$ cat src/rtl/piso_pkg.sv
// Shared types and helpers for the piso_stream parallel-in / serial-out block.
package piso_pkg;

    // Serializer control states. PARITY is only entered when the
    // PISO_STREAM_PARITY_EN build option is compiled in.
    typedef enum logic [1:0] {
        IDLE   = 2'd0,
        SHIFT  = 2'd1,
        PARITY = 2'd2
    } piso_state_e;

    // Width of a counter that indexes the bits of a WIDTH-bit word.
    // Never narrower than one bit so the counter always exists.
    function automatic int unsigned idx_width(input int unsigned width);
        return (width > 1) ? $clog2(width) : 1;
    endfunction

endpackage

$ cat src/rtl/piso_stream_word_fifo.sv
// word_fifo: small circular word buffer feeding the piso_stream active register.
// Head word is visible combinationally on rdata_o; push/pop/clear act on the
// rising edge; rst_i clears pointers and count asynchronously.
module word_fifo #(
    parameter  int WIDTH = 8,
    parameter  int DEPTH = 4,
    localparam int PTR_W = (DEPTH > 1) ? $clog2(DEPTH) : 1,
    localparam int CNT_W = $clog2(DEPTH + 1)
) (
    input  logic             clk_i,
    input  logic             rst_i,
    input  logic             clear_i,
    input  logic             push_i,
    input  logic             pop_i,
    input  logic [WIDTH-1:0] wdata_i,
    output logic [WIDTH-1:0] rdata_o,
    output logic             full_o,
    output logic             empty_o,
    output logic [CNT_W-1:0] count_o
);

    logic [WIDTH-1:0] mem_q [DEPTH];
    logic [PTR_W-1:0] wr_ptr_q, wr_ptr_d;
    logic [PTR_W-1:0] rd_ptr_q, rd_ptr_d;
    logic [CNT_W-1:0] count_q, count_d;
    logic             push_ok;
    logic             pop_ok;

    // Guard the handshakes so an illegal push/pop can never corrupt the pointers.
    assign push_ok = push_i && !full_o;
    assign pop_ok  = pop_i && !empty_o;

    assign full_o  = (count_q == CNT_W'(DEPTH));
    assign empty_o = (count_q == '0);
    assign count_o = count_q;
    assign rdata_o = mem_q[rd_ptr_q];

    // Pointer and occupancy next state; clear discards everything at once.
    always_comb begin
        wr_ptr_d = wr_ptr_q;
        rd_ptr_d = rd_ptr_q;
        count_d  = count_q;
        if (clear_i) begin
            wr_ptr_d = '0;
            rd_ptr_d = '0;
            count_d  = '0;
        end else begin
            if (push_ok) wr_ptr_d = wr_ptr_q + 1'b1;
            if (pop_ok)  rd_ptr_d = rd_ptr_q + 1'b1;
            case ({push_ok, pop_ok})
                2'b10:   count_d = count_q + 1'b1;
                2'b01:   count_d = count_q - 1'b1;
                default: count_d = count_q;
            endcase
        end
    end

    // Control registers, cleared asynchronously.
    always_ff @(posedge clk_i or posedge rst_i) begin
        if (rst_i) begin
            wr_ptr_q <= '0;
            rd_ptr_q <= '0;
            count_q  <= '0;
        end else begin
            wr_ptr_q <= wr_ptr_d;
            rd_ptr_q <= rd_ptr_d;
            count_q  <= count_d;
        end
    end

    // Storage array: contents need no reset, the pointers define validity.
    always_ff @(posedge clk_i) begin
        if (push_ok && !clear_i) mem_q[wr_ptr_q] <= wdata_i;
    end

endmodule

$ cat src/rtl/piso_stream.sv
// piso_stream: parallel words in through a ready/valid handshake, one serial
// bit out per SHIFT_EN cycle. A word offered while nothing is buffered goes
// straight into the active register; otherwise it waits in word_fifo.
// Build option: define PISO_STREAM_PARITY_EN to append an even-parity bit
// after every word (WORD_DONE then marks the parity bit).
module piso_stream
    import piso_pkg::*;
#(
    parameter int WIDTH     = 8,
    parameter int DEPTH     = 4,
    parameter int MSB_FIRST = 0
) (
    input  logic                       CLK,
    input  logic                       RST,
    input  logic [WIDTH-1:0]           DATA_IN,
    input  logic                       IN_VALID,
    output logic                       IN_READY,
    input  logic                       SHIFT_EN,
    input  logic                       FLUSH,
    output logic                       DATA,
    output logic                       DATA_VALID,
    output logic                       WORD_DONE,
    output logic [$clog2(DEPTH+1)-1:0] LEVEL
);

    localparam int IDX_W = int'(idx_width(WIDTH));
    localparam int LVL_W = $clog2(DEPTH + 1);
    localparam logic [IDX_W-1:0] LAST_IDX = IDX_W'(WIDTH - 1);

    piso_state_e      state_q, state_d;
    logic [WIDTH-1:0] act_q, act_d;
    logic [IDX_W-1:0] idx_q, idx_d;
    logic             data_q, data_d;
    logic             dv_q, dv_d;
    logic             done_q, done_d;

    logic             accept;
    logic             push;
    logic             pop;
    logic             bypass;
    logic             last_bit;
    logic             cur_bit;
    logic [WIDTH-1:0] fifo_rdata;
    logic             fifo_full;
    logic             fifo_empty;
    logic [LVL_W-1:0] fifo_count;

    assign IN_READY   = !fifo_full;
    assign accept     = IN_VALID && IN_READY;
    assign last_bit   = (idx_q == LAST_IDX);
    assign cur_bit    = (MSB_FIRST != 0) ? act_q[LAST_IDX - idx_q] : act_q[idx_q];

    assign DATA       = data_q;
    assign DATA_VALID = dv_q;
    assign WORD_DONE  = done_q;
    assign LEVEL      = fifo_count;

    word_fifo #(
        .WIDTH (WIDTH),
        .DEPTH (DEPTH)
    ) u_fifo (
        .clk_i   (CLK),
        .rst_i   (RST),
        .clear_i (FLUSH),
        .push_i  (push),
        .pop_i   (pop),
        .wdata_i (DATA_IN),
        .rdata_o (fifo_rdata),
        .full_o  (fifo_full),
        .empty_o (fifo_empty),
        .count_o (fifo_count)
    );

    // State register plus the datapath registers it governs.
    always_ff @(posedge CLK or posedge RST) begin
        if (RST) begin
            state_q <= IDLE;
            act_q   <= '0;
            idx_q   <= '0;
            data_q  <= 1'b0;
            dv_q    <= 1'b0;
            done_q  <= 1'b0;
        end else begin
            state_q <= state_d;
            act_q   <= act_d;
            idx_q   <= idx_d;
            data_q  <= data_d;
            dv_q    <= dv_d;
            done_q  <= done_d;
        end
    end

    // Next state and word movement: bypass load, FIFO pop on the final bit
    // (no bubble), FIFO push for every other accepted word.
    always_comb begin
        state_d = state_q;
        pop     = 1'b0;
        bypass  = 1'b0;
        case (state_q)
            IDLE: begin
                if (!fifo_empty) begin
                    pop     = 1'b1;
                    state_d = SHIFT;
                end else if (accept) begin
                    bypass  = 1'b1;
                    state_d = SHIFT;
                end
            end
            SHIFT: begin
                if (SHIFT_EN && last_bit) begin
`ifdef PISO_STREAM_PARITY_EN
                    state_d = PARITY;
`else
                    if (!fifo_empty) begin
                        pop     = 1'b1;
                        state_d = SHIFT;
                    end else begin
                        state_d = IDLE;
                    end
`endif
                end
            end
`ifdef PISO_STREAM_PARITY_EN
            PARITY: begin
                if (SHIFT_EN) begin
                    if (!fifo_empty) begin
                        pop     = 1'b1;
                        state_d = SHIFT;
                    end else begin
                        state_d = IDLE;
                    end
                end
            end
`endif
            default: state_d = IDLE;
        endcase
        push = accept && !bypass;
        // Flush wins over everything, including a concurrent handshake.
        if (FLUSH) begin
            state_d = IDLE;
            pop     = 1'b0;
            push    = 1'b0;
            bypass  = 1'b0;
        end
    end

    // Registered serial outputs, bit index and active word next values.
    always_comb begin
        data_d = 1'b0;
        dv_d   = 1'b0;
        done_d = 1'b0;
        idx_d  = idx_q;
        act_d  = act_q;
        if (state_q == SHIFT && SHIFT_EN) begin
            data_d = cur_bit;
            dv_d   = 1'b1;
`ifndef PISO_STREAM_PARITY_EN
            done_d = last_bit;
`endif
            idx_d  = last_bit ? '0 : idx_q + 1'b1;
        end
`ifdef PISO_STREAM_PARITY_EN
        if (state_q == PARITY && SHIFT_EN) begin
            data_d = ^act_q;
            dv_d   = 1'b1;
            done_d = 1'b1;
        end
`endif
        if (pop) begin
            act_d = fifo_rdata;
            idx_d = '0;
        end else if (bypass) begin
            act_d = DATA_IN;
            idx_d = '0;
        end
        if (FLUSH) begin
            data_d = 1'b0;
            dv_d   = 1'b0;
            done_d = 1'b0;
            idx_d  = '0;
            act_d  = '0;
        end
    end

endmodule

$ cat config.mk
export PLATFORM = ihp-sg13g2
export DESIGN_NAME = piso_stream
export DESIGN_NICKNAME = d
export VERILOG_FILES = /design/src/rtl/piso_pkg.sv /design/src/rtl/piso_stream_word_fifo.sv /design/src/rtl/piso_stream.sv
export SDC_FILE = /design/constraint.sdc
export NUM_CORES = 1
export LEC_CHECK = 0
export BUFFER_PORTS_ARGS = -buffer_cell sg13g2_buf_2
export CAP_MARGIN = 20
export CORE_MARGIN = 20
export CORE_UTILIZATION = 40
export DETAILED_ROUTE_END_ITERATION = 12
export GPL_TIMING_DRIVEN = 0
export PLACE_DENSITY = 0.68
export SYNTH_ARGS = -nofsm -noshare
export SYNTH_HDL_FRONTEND = slang
export SYNTH_HIERARCHICAL = 1
export SYNTH_SLANG_ARGS = --single-unit
$ cat constraint.sdc
create_clock -name CLK -period 2.52 [get_ports CLK]
set_input_delay 0.504 -clock CLK [delete_from_list [all_inputs] [get_ports CLK]]
set_output_delay 0.504 -clock CLK [all_outputs]
set_load 0.05 [all_outputs]
$ cat ihp-sg13g2_excerpts/config.mk
# Some lines of ihp-sg13g2/config.mk
# The design's config.mk overrides what is set with ?=.
export DONT_USE_CELLS += \
sg13g2_lgcp_1 \
sg13g2_sighold \
sg13g2_slgcp_1 \
sg13g2_dfrbp_2
export IO_PLACER_V ?= Metal2
export IO_PLACER_H ?= Metal3
export CORE_MARGIN ?= 17.5
export PLACE_DENSITY ?= 0.65
export MIN_ROUTING_LAYER    ?= Metal2
export MAX_ROUTING_LAYER    ?= Metal5
$ cat ihp-sg13g2_excerpts/tech.lef
# Some lines of ihp-sg13g2/lef/sg13g2_tech.lef
LAYER Metal2
  TYPE ROUTING ;
  DIRECTION VERTICAL ;
  PITCH 0.48 ;
  WIDTH 0.20 ;
END Metal2
LAYER Metal3
  TYPE ROUTING ;
  DIRECTION HORIZONTAL ;
  PITCH 0.42 ;
  WIDTH 0.20 ;
END Metal3
LAYER Metal4
  TYPE ROUTING ;
  DIRECTION VERTICAL ;
  PITCH 0.48 ;
  WIDTH 0.20 ;
END Metal4
LAYER Metal5
  TYPE ROUTING ;
  DIRECTION HORIZONTAL ;
  PITCH 0.42 ;
  WIDTH 0.20 ;
END Metal5
# Some lines of ihp-sg13g2/lef/sg13g2_stdcell.lef
SITE CoreSite
  CLASS CORE ;
  SIZE 0.48 BY 3.78 ;
END CoreSite
$ cat ihp-sg13g2_excerpts/setRC.tcl
# Some lines of ihp-sg13g2/setRC.tcl
# kohm/um and pF/um, for estimates until the routed wires are extracted.
set_layer_rc -layer Metal2 -resistance 2.53519E-03 -capacitance 1.69121E-04
set_layer_rc -layer Metal3 -resistance 1.54329E-03 -capacitance 1.82832E-04
set_layer_rc -layer Metal4 -resistance 6.31424E-04 -capacitance 1.66454E-04
set_layer_rc -layer Metal5 -resistance 6.84051E-04 -capacitance 8.57431E-05
set_wire_rc -signal -resistance 2.07259E-03 -capacitance 1.73072E-04
set_wire_rc -clock -resistance 2.48603E-03 -capacitance 1.44812E-04
$ cat ihp-sg13g2_excerpts/cells.lib
/* Excerpt of the cell library that the flow read, with its values unchanged. Cells: for some kinds
   of gate, the type with the most total area after synthesis of the first run. Some cells of the
   worst setup path after layout of the first run are included. Delay tables are given for some arcs
   of that path, cut to the rows and columns near its slews and loads. Where several tables fit an
   arc's edges, the slowest sets its delay; tables that set no delay on this path are left out. The
   other tables are samples, cut to their first index points. Other cells, attributes and tables are
   omitted. */
/* ihp-sg13g2/lib/sg13g2_stdcell_typ_1p20V_25C.lib */
library (sg13g2_stdcell_typ_1p20V_25C) {
  delay_model : table_lookup;
  capacitive_load_unit (1,pf);
  leakage_power_unit : "1pW";
  time_unit : "1ns";
  voltage_unit : "1V";
  nom_temperature : 25;
  nom_voltage : 1.2;
  operating_conditions (sg13g2_stdcell_typ_1p20V_25C) {
    process : 1;
    temperature : 25;
    voltage : 1.2;
  }
  lu_table_template (TIMING_DELAY_7x7ds1) {
    variable_1 : input_net_transition;
    variable_2 : total_output_net_capacitance;
  }
  power_lut_template (passive_POWER_7x1ds1) {
    variable_1 : input_transition_time;
  }
  cell (sg13g2_a21o_1) {
    area : 12.7008;
    pin (X) {
      direction : "output";
      function : "((A1*A2)+B1)";
      timing () {
        related_pin : "A2";
        timing_sense : positive_unate;
        timing_type : combinational;
        when : "!B1";
        cell_fall (TIMING_DELAY_7x7ds1) {
          index_1 ("0.0186, 0.0966");
          index_2 ("0.001, 0.0234");
          values ( \
            "0.100553, 0.165033", \
            "0.131804, 0.196942" \
          );
        }
      }
    }
    pin (A1) {
      direction : "input";
      capacitance : 0.00271758;
      rise_capacitance : 0.00270998;
      fall_capacitance : 0.00272519;
    }
    pin (A2) {
      direction : "input";
      capacitance : 0.00280734;
      rise_capacitance : 0.00285139;
      fall_capacitance : 0.00276328;
    }
    pin (B1) {
      direction : "input";
      capacitance : 0.00263163;
      rise_capacitance : 0.00269596;
      fall_capacitance : 0.00256731;
    }
  }
  cell (sg13g2_a221oi_1) {
    area : 14.5152;
    cell_leakage_power : 157.856;
    pin (Y) {
      direction : "output";
      function : "!((A1*A2)+(B1*B2)+C1)";
    }
    pin (A1) {
      direction : "input";
      capacitance : 0.00296655;
      rise_capacitance : 0.00294125;
      fall_capacitance : 0.00299185;
    }
    pin (A2) {
      direction : "input";
      capacitance : 0.00300247;
      rise_capacitance : 0.00305076;
      fall_capacitance : 0.00295419;
    }
    pin (B1) {
      direction : "input";
      capacitance : 0.00292453;
      rise_capacitance : 0.00291621;
      fall_capacitance : 0.00293285;
    }
    pin (B2) {
      direction : "input";
      capacitance : 0.00302059;
      rise_capacitance : 0.00308525;
      fall_capacitance : 0.00295594;
    }
    pin (C1) {
      direction : "input";
      capacitance : 0.0028559;
      rise_capacitance : 0.00293337;
      fall_capacitance : 0.00277843;
    }
  }
  cell (sg13g2_buf_4) {
    area : 14.5152;
    pin (X) {
      direction : "output";
      function : "A";
      timing () {
        related_pin : "A";
        timing_sense : positive_unate;
        timing_type : combinational;
        cell_fall (TIMING_DELAY_7x7ds1) {
          index_1 ("0.0186, 0.0966");
          index_2 ("0.001, 0.0936, 0.156");
          values ( \
            "0.0624446, 0.126646, 0.162059", \
            "0.0998451, 0.165055, 0.200625" \
          );
        }
      }
    }
    pin (A) {
      direction : "input";
      capacitance : 0.00370215;
      rise_capacitance : 0.0038592;
      fall_capacitance : 0.00354511;
    }
  }
  cell (sg13g2_dfrbpq_1) {
    area : 48.9888;
    cell_leakage_power : 510.516;
    pin (Q) {
      direction : "output";
      function : "IQ";
    }
    pin (CLK) {
      direction : "input";
      capacitance : 0.00276968;
      rise_capacitance : 0.00296935;
      fall_capacitance : 0.00253673;
      internal_power () {
        rise_power (passive_POWER_7x1ds1) {
          index_1 ("0.0186, 0.0966, 0.174");
          values ( \
            "0.0110468, 0.0106605, 0.0106869" \
          );
        }
      }
    }
    pin (D) {
      direction : "input";
      capacitance : 0.00141962;
      rise_capacitance : 0.00140953;
      fall_capacitance : 0.00142972;
    }
    pin (RESET_B) {
      direction : "input";
      capacitance : 0.00508666;
      rise_capacitance : 0.00509659;
      fall_capacitance : 0.00507838;
    }
    ff (IQ,IQN) {
      clear : "RESET_B'";
      clocked_on : "CLK";
      next_state : "D";
    }
  }
  cell (sg13g2_inv_1) {
    area : 5.4432;
    cell_leakage_power : 63.0032;
    pin (Y) {
      direction : "output";
      function : "!(A)";
    }
    pin (A) {
      direction : "input";
      capacitance : 0.00286745;
      rise_capacitance : 0.0029192;
      fall_capacitance : 0.00281571;
    }
  }
  cell (sg13g2_mux2_1) {
    area : 18.144;
    cell_leakage_power : 246.339;
    pin (X) {
      direction : "output";
      function : "(!S*A0)+(S*A1)";
      timing () {
        related_pin : "S";
        timing_sense : negative_unate;
        timing_type : combinational;
        when : "(A0 * !A1)";
        cell_fall (TIMING_DELAY_7x7ds1) {
          index_1 ("0.6408, 1.263");
          index_2 ("0.001, 0.0234, 0.039");
          values ( \
            "0.268417, 0.334422, 0.370815", \
            "0.330238, 0.396961, 0.433315" \
          );
        }
      }
    }
    pin (A0) {
      direction : "input";
      capacitance : 0.00278055;
      rise_capacitance : 0.00282301;
      fall_capacitance : 0.00273808;
    }
    pin (A1) {
      direction : "input";
      capacitance : 0.00288461;
      rise_capacitance : 0.0029269;
      fall_capacitance : 0.00284232;
    }
    pin (S) {
      direction : "input";
      capacitance : 0.00505031;
      rise_capacitance : 0.00509659;
      fall_capacitance : 0.00500403;
    }
  }
  cell (sg13g2_nor2_1) {
    area : 7.2576;
    cell_leakage_power : 82.9235;
    pin (Y) {
      direction : "output";
      function : "!(A+B)";
    }
    pin (A) {
      direction : "input";
      capacitance : 0.00304068;
      rise_capacitance : 0.00301218;
      fall_capacitance : 0.00306918;
    }
    pin (B) {
      direction : "input";
      capacitance : 0.00291906;
      rise_capacitance : 0.00299277;
      fall_capacitance : 0.00284534;
    }
  }
  cell (sg13g2_nor4_2) {
    area : 21.7728;
    pin (Y) {
      direction : "output";
      function : "!(A+B+C+D)";
      timing () {
        related_pin : "D";
        timing_sense : negative_unate;
        timing_type : combinational;
        cell_rise (TIMING_DELAY_7x7ds1) {
          index_1 ("0.0186, 0.0966");
          index_2 ("0.0468, 0.078");
          values ( \
            "0.339914, 0.524625", \
            "0.365531, 0.550956" \
          );
        }
      }
    }
    pin (A) {
      direction : "input";
      capacitance : 0.00575888;
      rise_capacitance : 0.00569235;
      fall_capacitance : 0.0058254;
    }
    pin (B) {
      direction : "input";
      capacitance : 0.00571716;
      rise_capacitance : 0.00569981;
      fall_capacitance : 0.0057345;
    }
    pin (C) {
      direction : "input";
      capacitance : 0.00567206;
      rise_capacitance : 0.00570015;
      fall_capacitance : 0.00564397;
    }
    pin (D) {
      direction : "input";
      capacitance : 0.00553397;
      rise_capacitance : 0.00571868;
      fall_capacitance : 0.00534926;
    }
  }
  cell (sg13g2_o21ai_1) {
    area : 9.072;
    pin (Y) {
      direction : "output";
      function : "!((A1+A2)*B1)";
      timing () {
        related_pin : "B1";
        timing_sense : negative_unate;
        timing_type : combinational;
        when : "(!A1 * A2)";
        cell_fall (TIMING_DELAY_7x7ds1) {
          index_1 ("0.174, 0.3294, 0.6408");
          index_2 ("0.001, 0.0234");
          values ( \
            "0.0623565, 0.198658", \
            "0.0764785, 0.250706", \
            "0.0946925, 0.325776" \
          );
        }
      }
    }
    pin (A1) {
      direction : "input";
      capacitance : 0.00337155;
      rise_capacitance : 0.00346418;
      fall_capacitance : 0.00327892;
    }
    pin (A2) {
      direction : "input";
      capacitance : 0.0033406;
      rise_capacitance : 0.00352754;
      fall_capacitance : 0.00315366;
    }
    pin (B1) {
      direction : "input";
      capacitance : 0.00320963;
      rise_capacitance : 0.00329962;
      fall_capacitance : 0.00311964;
    }
  }
}
**The excerpt's cells in the synthesized netlist of the first run**

Cells by type:

| cell | count | total area (um2) |
|---|---|---|
| dfrbpq_1 | 54 | 2645.4 |
| mux2_1 | 33 | 598.8 |
| a221oi_1 | 8 | 116.1 |
| nor2_1 | 16 | 116.1 |
| inv_1 | 15 | 81.6 |
| o21ai_1 | 6 | 54.4 |
| nor4_2 | 2 | 43.5 |
| buf_4 | 2 | 29.0 |
| a21o_1 | 1 | 12.7 |
| types not in the excerpt (28) | 77 | 1121.2 |
| all cells | 214 | 4819.0 |

**Cell delays on the worst setup path of the routed design of the first run**

With extracted wires. A load is pins plus wire; the timer also models wire resistance, so a delay can differ from the table's value at that load.

- Path type: reg2reg
- Clock arrival at the launching flip-flop: 0.2357 ns

Arc by arc:

| cell | arc | transitions | wire delay to the input (ns) | slew at the input (ns) | fanout | load capacitance (pF) | cell delay (ns) |
|---|---|---|---|---|---|---|---|
| dfrbpq_1 | CLK->Q | rise->rise | 0.0000 | 0.0513 | 2 | 0.0211 | 0.2307 |
| buf_16 | A->X | rise->rise | 0.0002 | 0.0929 | 3 | 0.0115 | 0.0939 |
| buf_1 | A->X | rise->rise | 0.0001 | 0.0205 | 8 | 0.0322 | 0.1404 |
| nor3_1 | B->Y | rise->fall | 0.0004 | 0.1367 | 5 | 0.0178 | 0.1222 |
| and2_1 | A->X | fall->fall | 0.0002 | 0.0917 | 2 | 0.0067 | 0.1023 |
| a21o_1 | A2->X | fall->fall | 0.0000 | 0.0321 | 4 | 0.0219 | 0.1659 |
| nor2_1 | B->Y | fall->rise | 0.0002 | 0.0841 | 6 | 0.0236 | 0.1984 |
| o21ai_1 | B1->Y | rise->fall | 0.0003 | 0.2068 | 1 | 0.0044 | 0.0871 |
| buf_4 | A->X | fall->fall | 0.0000 | 0.0669 | 6 | 0.0310 | 0.1064 |
| nor4_2 | D->Y | fall->rise | 0.0005 | 0.0383 | 8 | 0.0748 | 0.5110 |
| mux2_1 | S->X | rise->fall | 0.0021 | 0.6608 | 1 | 0.0041 | 0.2796 |

- Data arrival time: 2.2776 ns
- Required time: 2.6382 ns
- Setup slack: 0.3606 ns

==> impl_metrics.env, run 1 <==
export IMPL_htree_levels=3
export IMPL_setup_tns_ns=0
export IMPL_first_pass_iters=4
export IMPL_r2r_slack_ns=0.36
export IMPL_startpoint_type="register"
export IMPL_period_minus_slack_ns=2.16
export IMPL_clk_latency_ns=0.24
export IMPL_ys_ff_latch=54
export IMPL_synth_top_area_share=0.549
export IMPL_synthMuxAreaShare=0.200
export IMPL_cts_sinks=54
export IMPL_die_area_um2=22400
export IMPL_drive_above_1_share=0.154
export IMPL_power_density_nw_per_um2=331
export IMPL_yosys_most_used_dff="dfrbpq_1"
export IMPL_grt_pass1_vias=1904
export IMPL_grt_usage=0.0474
export IMPL_tightest_slew_ns=0.661
export IMPL_drv_fanout=0
export IMPL_crit_start="u_fifo/count_o[1]"
export IMPL_yosysSeqAreaShare=0.549
export IMPL_placed_cell_area_um2=5290
export IMPL_grt_pass1_wl_um=11700
export IMPL_syn_avg_cell_area_um2=22.5
export IMPL_die_y_um=150
export IMPL_gp_congestion=0.475
export IMPL_synth_compound_area_share=0.0644
export IMPL_outcome="complete, no violations"
export IMPL_cts_tree="done"
export IMPL_cts_buffers=9
export IMPL_core_area_um2=11600
export IMPL_final_common_cell="dfrbpq_1"
export IMPL_cts_max_path_buffers=2
export IMPL_syn_inst=214
export IMPL_first_iter_violations=90
export IMPL_cts_setup_buffers=0
export IMPL_hold_start="act_q[3]"
export IMPL_crit_required_ns=2.64
export IMPL_finClkSkew_ns=0.00550
export IMPL_hold_ws_ns=0.301
export IMPL_setup_viol=0
export IMPL_hold_violations=0
export IMPL_synthSimpleGateAreaFrac=0.111
export IMPL_ant_nets=0
export IMPL_cp_end_kind="register"
export IMPL_synth_comb_area_leader="multiplexers"
export IMPL_synth_xor_area_share=0.0181
export IMPL_grt_max_degree=9
export IMPL_io_pins=20
export IMPL_syn_area_um2=4820
export IMPL_hold_path_class="register to register"
export IMPL_die_w_um=150
export IMPL_critPathKind="register to register"
export IMPL_ctsHoldBuffers=0
export IMPL_n_antenna_cell=0
export IMPL_max_cap_violations=0
export IMPL_multi_input_area_um2=1900
export IMPL_yosysUniqueCellTypes=37
export IMPL_regArea_um2=2650
export IMPL_max_freq_mhz=463
export IMPL_power_leakage_nw=413
export IMPL_clock_root_buffer="buf_4"
export IMPL_ir_worst_vdd_uv=2800
export IMPL_vias_per_cell=6.17
export IMPL_rsz0062_at_grt="no"
export IMPL_gr_total_overflow=0
export IMPL_dp_hpwl_um=5380
export IMPL_synth_top_cell_by_area="dfrbpq_1"
export IMPL_syn_to_final_growth_pct=12.7
export IMPL_port_buffers=18
export IMPL_reg2reg_from="u_fifo/count_o[1]"
export IMPL_period_share=0.857
export IMPL_cp_max_fo=8
export IMPL_rows=28
export IMPL_wl_per_cell_um=25.9
export IMPL_final_area_um2=5430
export IMPL_cts_clk_slew_worst_paths_ns=0.05
export IMPL_routed_wl_um=7370
export IMPL_synth_area_leaders="dfrbpq_1 (55%), mux2_1 (12%), mux4_1 (7.1%)"
export IMPL_final_util=0.469
export IMPL_final_max_slew_viol_count=0
export IMPL_drcViolationCount=0
export IMPL_final_nets=298
export IMPL_layout_common_cells="dfrbpq_1 (54), mux2_1 (33), tiehi (32)"
export IMPL_cts_resized_gates=0
export IMPL_start_util=0.416
export IMPL_antenna_found_initial=0
export IMPL_n_fill_cell=659
export IMPL_slew_headroom=0.736
export IMPL_ys_warn_count=4
export IMPL_crit_arrival_ns=2.28
export IMPL_taps=0
export IMPL_num_vias=1759
==> power breakdown <==
group	internal, mW	switching, mW
registers	1.29	0.0332
clock network	0.134	0.179
logic	0.100	0.0648
==> registers in the layout (all words and copies together), names as in the netlist <==
| register | cells |
|---|---|
| DATA | 1 |
| DATA_VALID | 1 |
| WORD_DONE | 1 |
| act_q | 8 |
| idx_q | 3 |
| state_q | 1 |
| u_fifo/count_o | 3 |
| u_fifo/mem_q | 32 |
| u_fifo/rd_ptr_q | 2 |
| u_fifo/wr_ptr_q | 2 |
==> kinds of logic after synthesis <==
| family | Yosys count |
|---|---|
| AO/OA/AOI/OAI | 28 |
| XOR/XNOR | 6 |
| buffers and inverters | 26 |
| flip-flops | 54 |
| multiplexers | 43 |
| other | 1 |
| AND/OR/NAND/NOR | 56 |
==> path summary, 6_finish.rpt <==
path / endpoint / cells after the start
max reg2reg: u_fifo/mem_q[2][7] / 10
min reg2reg: act_q[3] / 2
min in group asynchronous: u_fifo/wr_ptr_q[0] / 2
max in group asynchronous: act_q[6] / 3
min: act_q[3] / 2
max: u_fifo/mem_q[2][7] / 10
==> critical path, cell delays in order, from the launching register on <==
cell      delay [ns]
dfrbpq_1        0.23
buf_16          0.09
buf_1           0.14
nor3_1          0.12
and2_1          0.10
a21o_1          0.17
nor2_1          0.20
o21ai_1         0.09
buf_4           0.11
nor4_2          0.51
mux2_1          0.28
==> layer usage <==
metal / routed length [um] / GRT usage / vias to the layer above / share of wire
Metal5: 0 / 0 / - / 0
Metal3: 3510 / 0.0809 / 16 / 0.48
Metal2: 3810 / 0.112 / 814 / 0.52
Metal4: 52 / 0 / 0 / 0.0071
Metal1: - / - / 929 / -
==> cell type report <==
| type | instances | share of cell area |
|---|---|---|
| clock buffer | 9 | 0.0241 |
| inverter | 15 | 0.0150 |
| sequential | 54 | 0.487 |
| tie | 32 | 0.0428 |
| buffer | 11 | 0.0348 |
| clock inverter | 2 | 0.00201 |
| timing repair buffer | 29 | 0.0448 |
| multi-input combinational | 133 | 0.349 |
==> cell usage after synthesis (3+ instances only) <==
cell and number:
nor3_1 6, inv_1 15, nor2b_1 3, mux2_1 33, xnor2_1 3, o21ai_1 6, buf_8 3, buf_2 4
xor2_1 3, nor2_1 16, mux4_1 9, a21oi_1 10, nand3_1 3, nand2_1 7, nand2b_1 4, a221oi_1 8
dfrbpq_1 54
==> per-stage QoR <==
| stage | cells | setup slack (ns) | power, mW |
|---|---|---|---|
| final | 285 | 0.361 | 1.80 |
| after global routing | 285 | 0.216 | 1.86 |
| after CTS | 285 | 0.345 | 1.81 |
| after detailed placement | 274 | 0.298 | 1.50 |
| after global placement | 263 | 0.459 | 1.50 |
| after floorplan | 245 | 0.745 | 1.46 |
Note: power is estimated with default switching activity, not from simulation.
==> inputs of run 2 (changes only) <==
--- a/config.mk
+++ b/config.mk
@@ -12,6 +12,7 @@
 export DETAILED_ROUTE_END_ITERATION = 12
 export GPL_TIMING_DRIVEN = 0
 export PLACE_DENSITY = 0.68
+export RECOVER_POWER = 50
 export SYNTH_ARGS = -nofsm -noshare
 export SYNTH_HDL_FRONTEND = slang
 export SYNTH_HIERARCHICAL = 1
==> impl_metrics.env, run 2 (same netlist as run 1, synthesis figures left out) <==
export IMPL_period_minus_slack_ns=2.19
export IMPL_final_nets=298
export IMPL_ir_worst_vdd_uv=2050
export IMPL_cp_cell_sequence="buf_16, buf_1, nor3_1, and2_1, a21o_1, nor2_1, o21ai_1, buf_1, nor4_2, mux2_1"
export IMPL_n_antenna_cell=0
export IMPL_die_area_um2=22400
export IMPL_cts_tree="done"
export IMPL_grt_max_degree=9
export IMPL_first_iter_violations=90
export IMPL_max_freq_mhz=456
export IMPL_final_common_cell="dfrbpq_1"
export IMPL_critical_path_max_stage_delay_ns=0.52
export IMPL_taps=0
export IMPL_grt_pass1_vias=1904
export IMPL_cts_max_path_buffers=2
export IMPL_critPathKind="register to register"
export IMPL_drive_above_1_share=0.116
export IMPL_cpMostUsedCell="buf_1"
export IMPL_crit_start="u_fifo/count_o[1]"
export IMPL_hold_violations=0
export IMPL_power_leakage_nw=413
export IMPL_layout_common_cells="dfrbpq_1 (54), mux2_1 (33), tiehi (32)"
export IMPL_crit_required_ns=2.64
export IMPL_clock_root_buffer="buf_4"
export IMPL_die_y_um=150
export IMPL_finClkSkew_ns=0.00573
export IMPL_dp_hpwl_um=5380
export IMPL_p_total_mw=1.80
export IMPL_n_fill_cell=669
export IMPL_slew_headroom=0.699
export IMPL_cts_clk_slew_worst_paths_ns=0.05
export IMPL_largest_reg_flops=32
export IMPL_start_util=0.416
export IMPL_power_density_nw_per_um2=333
export IMPL_tightest_slew_ns=0.754
export IMPL_critPathTopFamily="simple AND/OR/NAND/NOR gates"
export IMPL_port_buffers=18
export IMPL_timing_rr_end="u_fifo/mem_q[2][7]"
export IMPL_reg2reg_from="u_fifo/count_o[1]"
export IMPL_cp_end_kind="register"
export IMPL_cts_setup_buffers=0
export IMPL_clk_latency_ns=0.24
export IMPL_routed_wl_um=7350
export IMPL_setup_viol=0
export IMPL_drv_fanout=0
export IMPL_ant_nets=0
export IMPL_hold_start="act_q[3]"
export IMPL_num_vias=1750
export IMPL_period_share=0.871
export IMPL_ctsHoldBuffers=0
export IMPL_grt_usage=0.0474
export IMPL_die_w_um=150
export IMPL_gp_congestion=0.475
export IMPL_setup_tns_ns=0
export IMPL_vias_per_cell=6.14
export IMPL_cts_resized_gates=0
export IMPL_htree_levels=3
export IMPL_syn_to_final_growth_pct=12.0
export IMPL_setup_slack_ns=0.326
export IMPL_cts_sinks=54
export IMPL_cp_max_fo=8
export IMPL_hold_path_class="register to register"
export IMPL_largest_register="u_fifo/mem_q"
export IMPL_grt_pass1_wl_um=11700
export IMPL_wl_per_cell_um=25.8
export IMPL_reg2reg_depth=10
export IMPL_hold_ws_ns=0.301
export IMPL_whs_endpoint="act_q[3]"
export IMPL_crit_path_top_delay_cell="nor4_2"
export IMPL_placed_cell_area_um2=5290
export IMPL_max_cap_violations=0
export IMPL_outcome="complete, no violations"
export IMPL_io_pins=20
export IMPL_startpoint_type="register"
export IMPL_place_ws_ns=0.298
export IMPL_core_area_um2=11600
export IMPL_path_buf_inv=3
export IMPL_cts_buffers=9
export IMPL_reg_top3="u_fifo/mem_q x32, act_q x8"
export IMPL_r2r_slack_ns=0.33
export IMPL_rows=28
export IMPL_gr_total_overflow=0
export IMPL_hold_depth=2
export IMPL_final_area_um2=5400
export IMPL_crit_arrival_ns=2.31
export IMPL_antenna_found_initial=0
export IMPL_first_pass_iters=4
export IMPL_final_max_slew_viol_count=0
export IMPL_drcViolationCount=0
export IMPL_rsz0062_at_grt="no"
## run 2: changes by cell type in the layout (fill, tap and decap cells not counted)
cell,change
buf_1,+9
buf_2,-8
buf_4,-2
dlygate4sd2_1,+1
nor4_1,+1
nor4_2,-1
## run 2: layout make-up
class                      instances  area (um^2)  area share
sequential                        54         2650       0.490
multi-input combinational        133         1890       0.349
tie                               32          232      0.0430
timing repair buffer              29          229      0.0424
buffer                            11          181      0.0336
clock buffer                       9          131      0.0242
inverter                          15         81.6      0.0151
clock inverter                     2         10.9     0.00202
## run 2: metrics by stage
stage               utilization  instances
floorplan                     -        245
global placement          0.450        263
detailed placement        0.456        274
CTS                       0.469        285
global route              0.466        285
finish                    0.466        285
## run 2: worst max path at each step
| stage | endpoint | slack (ns) | cells past startpoint |
|---|---|---|---|
| floorplan | u_fifo/mem_q[2][0] | 0.74 | 9 |
| global placement | u_fifo/mem_q[2][3] | 0.46 | 8 |
| detailed placement | u_fifo/count_o[1] | 0.30 | 11 |
| CTS | u_fifo/mem_q[2][7] | 0.35 | 10 |
| global route | u_fifo/mem_q[2][7] | 0.14 | 10 |
| finish | u_fifo/mem_q[2][7] | 0.33 | 10 |
## run 2: power by group
group	internal (mW)	switching, mW	total, mW
Combinational	0.0987	0.0644	0.163
Sequential	1.29	0.0331	1.32
Clock	0.134	0.179	0.314
Total	1.52	0.277	1.80
## run 2: layer usage
metal	wire [um]	up-vias	part of all wire	track usage
Metal1	-	928	-	-
Metal2	3770	800	0.51	0.112
Metal3	3510	22	0.48	0.0809
Metal4	71	0	0.0097	0
Metal5	0	-	0	0
## run 2: worst register-to-register path, stage delays in order, from the launching register on
cell,delay (ns)
dfrbpq_1,0.23
buf_16,0.09
buf_1,0.14
nor3_1,0.12
and2_1,0.10
a21o_1,0.16
nor2_1,0.20
o21ai_1,0.08
buf_1,0.14
nor4_2,0.52
mux2_1,0.28
==> inputs of run 3 (changes only) <==
--- a/config.mk
+++ b/config.mk
@@ -7,11 +7,13 @@
 export LEC_CHECK = 0
 export BUFFER_PORTS_ARGS = -buffer_cell sg13g2_buf_2
 export CAP_MARGIN = 20
+export CELL_PAD_IN_SITES_DETAIL_PLACEMENT = 0
+export CELL_PAD_IN_SITES_GLOBAL_PLACEMENT = 1
 export CORE_MARGIN = 20
 export CORE_UTILIZATION = 40
 export DETAILED_ROUTE_END_ITERATION = 12
 export GPL_TIMING_DRIVEN = 0
-export PLACE_DENSITY = 0.68
+export PLACE_DENSITY = 0.77
 export RECOVER_POWER = 50
 export SYNTH_ARGS = -nofsm -noshare
 export SYNTH_HDL_FRONTEND = slang
==> impl_metrics.env, run 3 (same netlist as run 1, synthesis figures left out) <==
export IMPL_first_pass_iters=4
export IMPL_cts_tree="done"
export IMPL_cpMostUsedCell="buf_1"
export IMPL_port_buffers=18
export IMPL_n_antenna_cell=0
export IMPL_rows=28
export IMPL_wl_metal2_um=3690
export IMPL_io_pins=20
export IMPL_final_common_cell="dfrbpq_1"
export IMPL_wl_per_cell_um=25.6
export IMPL_metal3_usage=0.0808
export IMPL_setup_viol=0
export IMPL_setup_slack_ns=0.330
export IMPL_syn_to_final_growth_pct=12.0
export IMPL_hold_ws_ns=0.298
export IMPL_antenna_found_initial=0
export IMPL_power_density_nw_per_um2=333
export IMPL_grt_max_degree=9
export IMPL_hold_violations=0
export IMPL_critPathKind="register to register"
export IMPL_tightest_slew_ns=0.817
export IMPL_top_usage_layer="Metal2"
export IMPL_startpoint_type="register"
export IMPL_place_ws_ns=0.282
export IMPL_clock_root_buffer="buf_4"
export IMPL_period_minus_slack_ns=2.19
export IMPL_reg2reg_depth=10
export IMPL_drive_above_1_share=0.116
export IMPL_cp_max_fo=8
export IMPL_crit_path_top_delay_cell="nor4_2"
export IMPL_power_leakage_nw=412
export IMPL_crit_required_ns=2.64
export IMPL_cp_cell_sequence="buf_16, buf_1, nor3_1, and2_1, a21o_1, nor2_1, o21ai_1, buf_1, nor4_2, mux2_1"
export IMPL_final_max_slew_viol_count=0
export IMPL_regArea_um2=2650
export IMPL_cp_end_kind="register"
export IMPL_max_freq_mhz=457
export IMPL_drcViolationCount=0
export IMPL_path_depth=10
export IMPL_grt_pass1_vias=1869
export IMPL_start_util=0.416
export IMPL_clk_latency_ns=0.23
export IMPL_path_buf_inv=3
export IMPL_layout_common_cells="dfrbpq_1 (54), mux2_1 (33), tiehi (32)"
export IMPL_die_w_um=150
export IMPL_wl_metal4_um=105
export IMPL_period_share=0.869
export IMPL_hold_path_class="register to register"
export IMPL_htree_levels=3
export IMPL_cts_buffers=9
export IMPL_setup_tns_ns=0
export IMPL_num_vias=1716
export IMPL_n_fill_cell=671
export IMPL_cts_clk_slew_worst_paths_ns=0.05
export IMPL_ant_nets=0
export IMPL_taps=0
export IMPL_outcome="complete, no violations"
export IMPL_gp_congestion=0.470
export IMPL_grt_usage=0.0465
export IMPL_die_y_um=150
export IMPL_cts_sinks=54
export IMPL_cts_resized_gates=0
export IMPL_multi_input_area_um2=1890
export IMPL_critical_path_max_stage_delay_ns=0.50
export IMPL_vias_per_cell=6.02
export IMPL_dp_hpwl_um=5350
export IMPL_drv_fanout=0
export IMPL_first_iter_violations=67
export IMPL_rsz0062_at_grt="no"
export IMPL_metal4_usage=0
export IMPL_crit_arrival_ns=2.31
export IMPL_finClkSkew_ns=0.00470
export IMPL_dp_cells=274
export IMPL_wl_metal3_um=3510
export IMPL_grtUsagemetal2=0.108
export IMPL_ctsHoldBuffers=0
export IMPL_critPathTopFamily="simple AND/OR/NAND/NOR gates"
export IMPL_cts_setup_buffers=0
export IMPL_die_area_um2=22400
export IMPL_final_cells=285
export IMPL_final_nets=298
export IMPL_largest_reg_flops=32
export IMPL_core_area_um2=11600
export IMPL_max_cap_violations=0
export IMPL_largest_register="u_fifo/mem_q"
export IMPL_gr_total_overflow=0
export IMPL_p_total_mw=1.80
export IMPL_reg_top3="u_fifo/mem_q x32, act_q x8"
export IMPL_ir_worst_vdd_uv=3160
export IMPL_cts_max_path_buffers=2
export IMPL_slew_headroom=0.674
export IMPL_grt_pass1_wl_um=11400
export IMPL_hold_depth=2
export IMPL_routed_wl_um=7300
[run 3: final timing paths]
kind,startpoint,endpoint,slack [ns]
max in group asynchronous,RST,act_q[5],1.74
worst min register to register,act_q[2],act_q[2],0.30
worst min-delay path,act_q[2],act_q[2],0.30
min in group asynchronous,RST,u_fifo/count_o[1],0.65
worst max register to register,u_fifo/count_o[1],u_fifo/mem_q[2][4],0.33
worst max-delay path,u_fifo/count_o[1],u_fifo/mem_q[2][4],0.33
[run 3: metrics by stage]
stage | instance area, um^2 | utilization
3_5_place_dp | 5290 | 0.456
4_1_cts | 5430 | 0.469
3_3_place_gp | 5210 | 0.450
5_1_grt | 5400 | 0.466
6_report | 5400 | 0.466
2_1_floorplan | 5040 | -
[run 3: area by class of cell]
type                            instances  share of cell area
Timing Repair Buffer                   29              0.0424
Tie cell                               32              0.0430
Multi-Input combinational cell        133               0.349
Clock buffer                            9              0.0242
Sequential cell                        54               0.490
Inverter                               15              0.0151
Clock inverter                          2             0.00202
Buffer                                 11              0.0336
[run 3: worst register-to-register path, delay by kind of cell, from the launching register on]
family / cells / stage delay [ns]
compound gates: 2 / 0.24
buf+inv: 3 / 0.39
flops: 1 / 0.23
mux: 1 / 0.28
simple gates: 4 / 0.94
[run 3: power by group]
group	internal (mW)	switching [mW]
Clock	0.134	0.179
Sequential	1.29	0.0320
Combinational	0.0988	0.0654
Total	1.52	0.276
[run 3: layer usage]
| layer | vias to the layer above | share of wire |
|---|---|---|
| Metal1 | 933 | - |
| Metal2 | 768 | 0.51 |
| Metal3 | 15 | 0.48 |
| Metal4 | 0 | 0.014 |
| Metal5 | - | 0 |
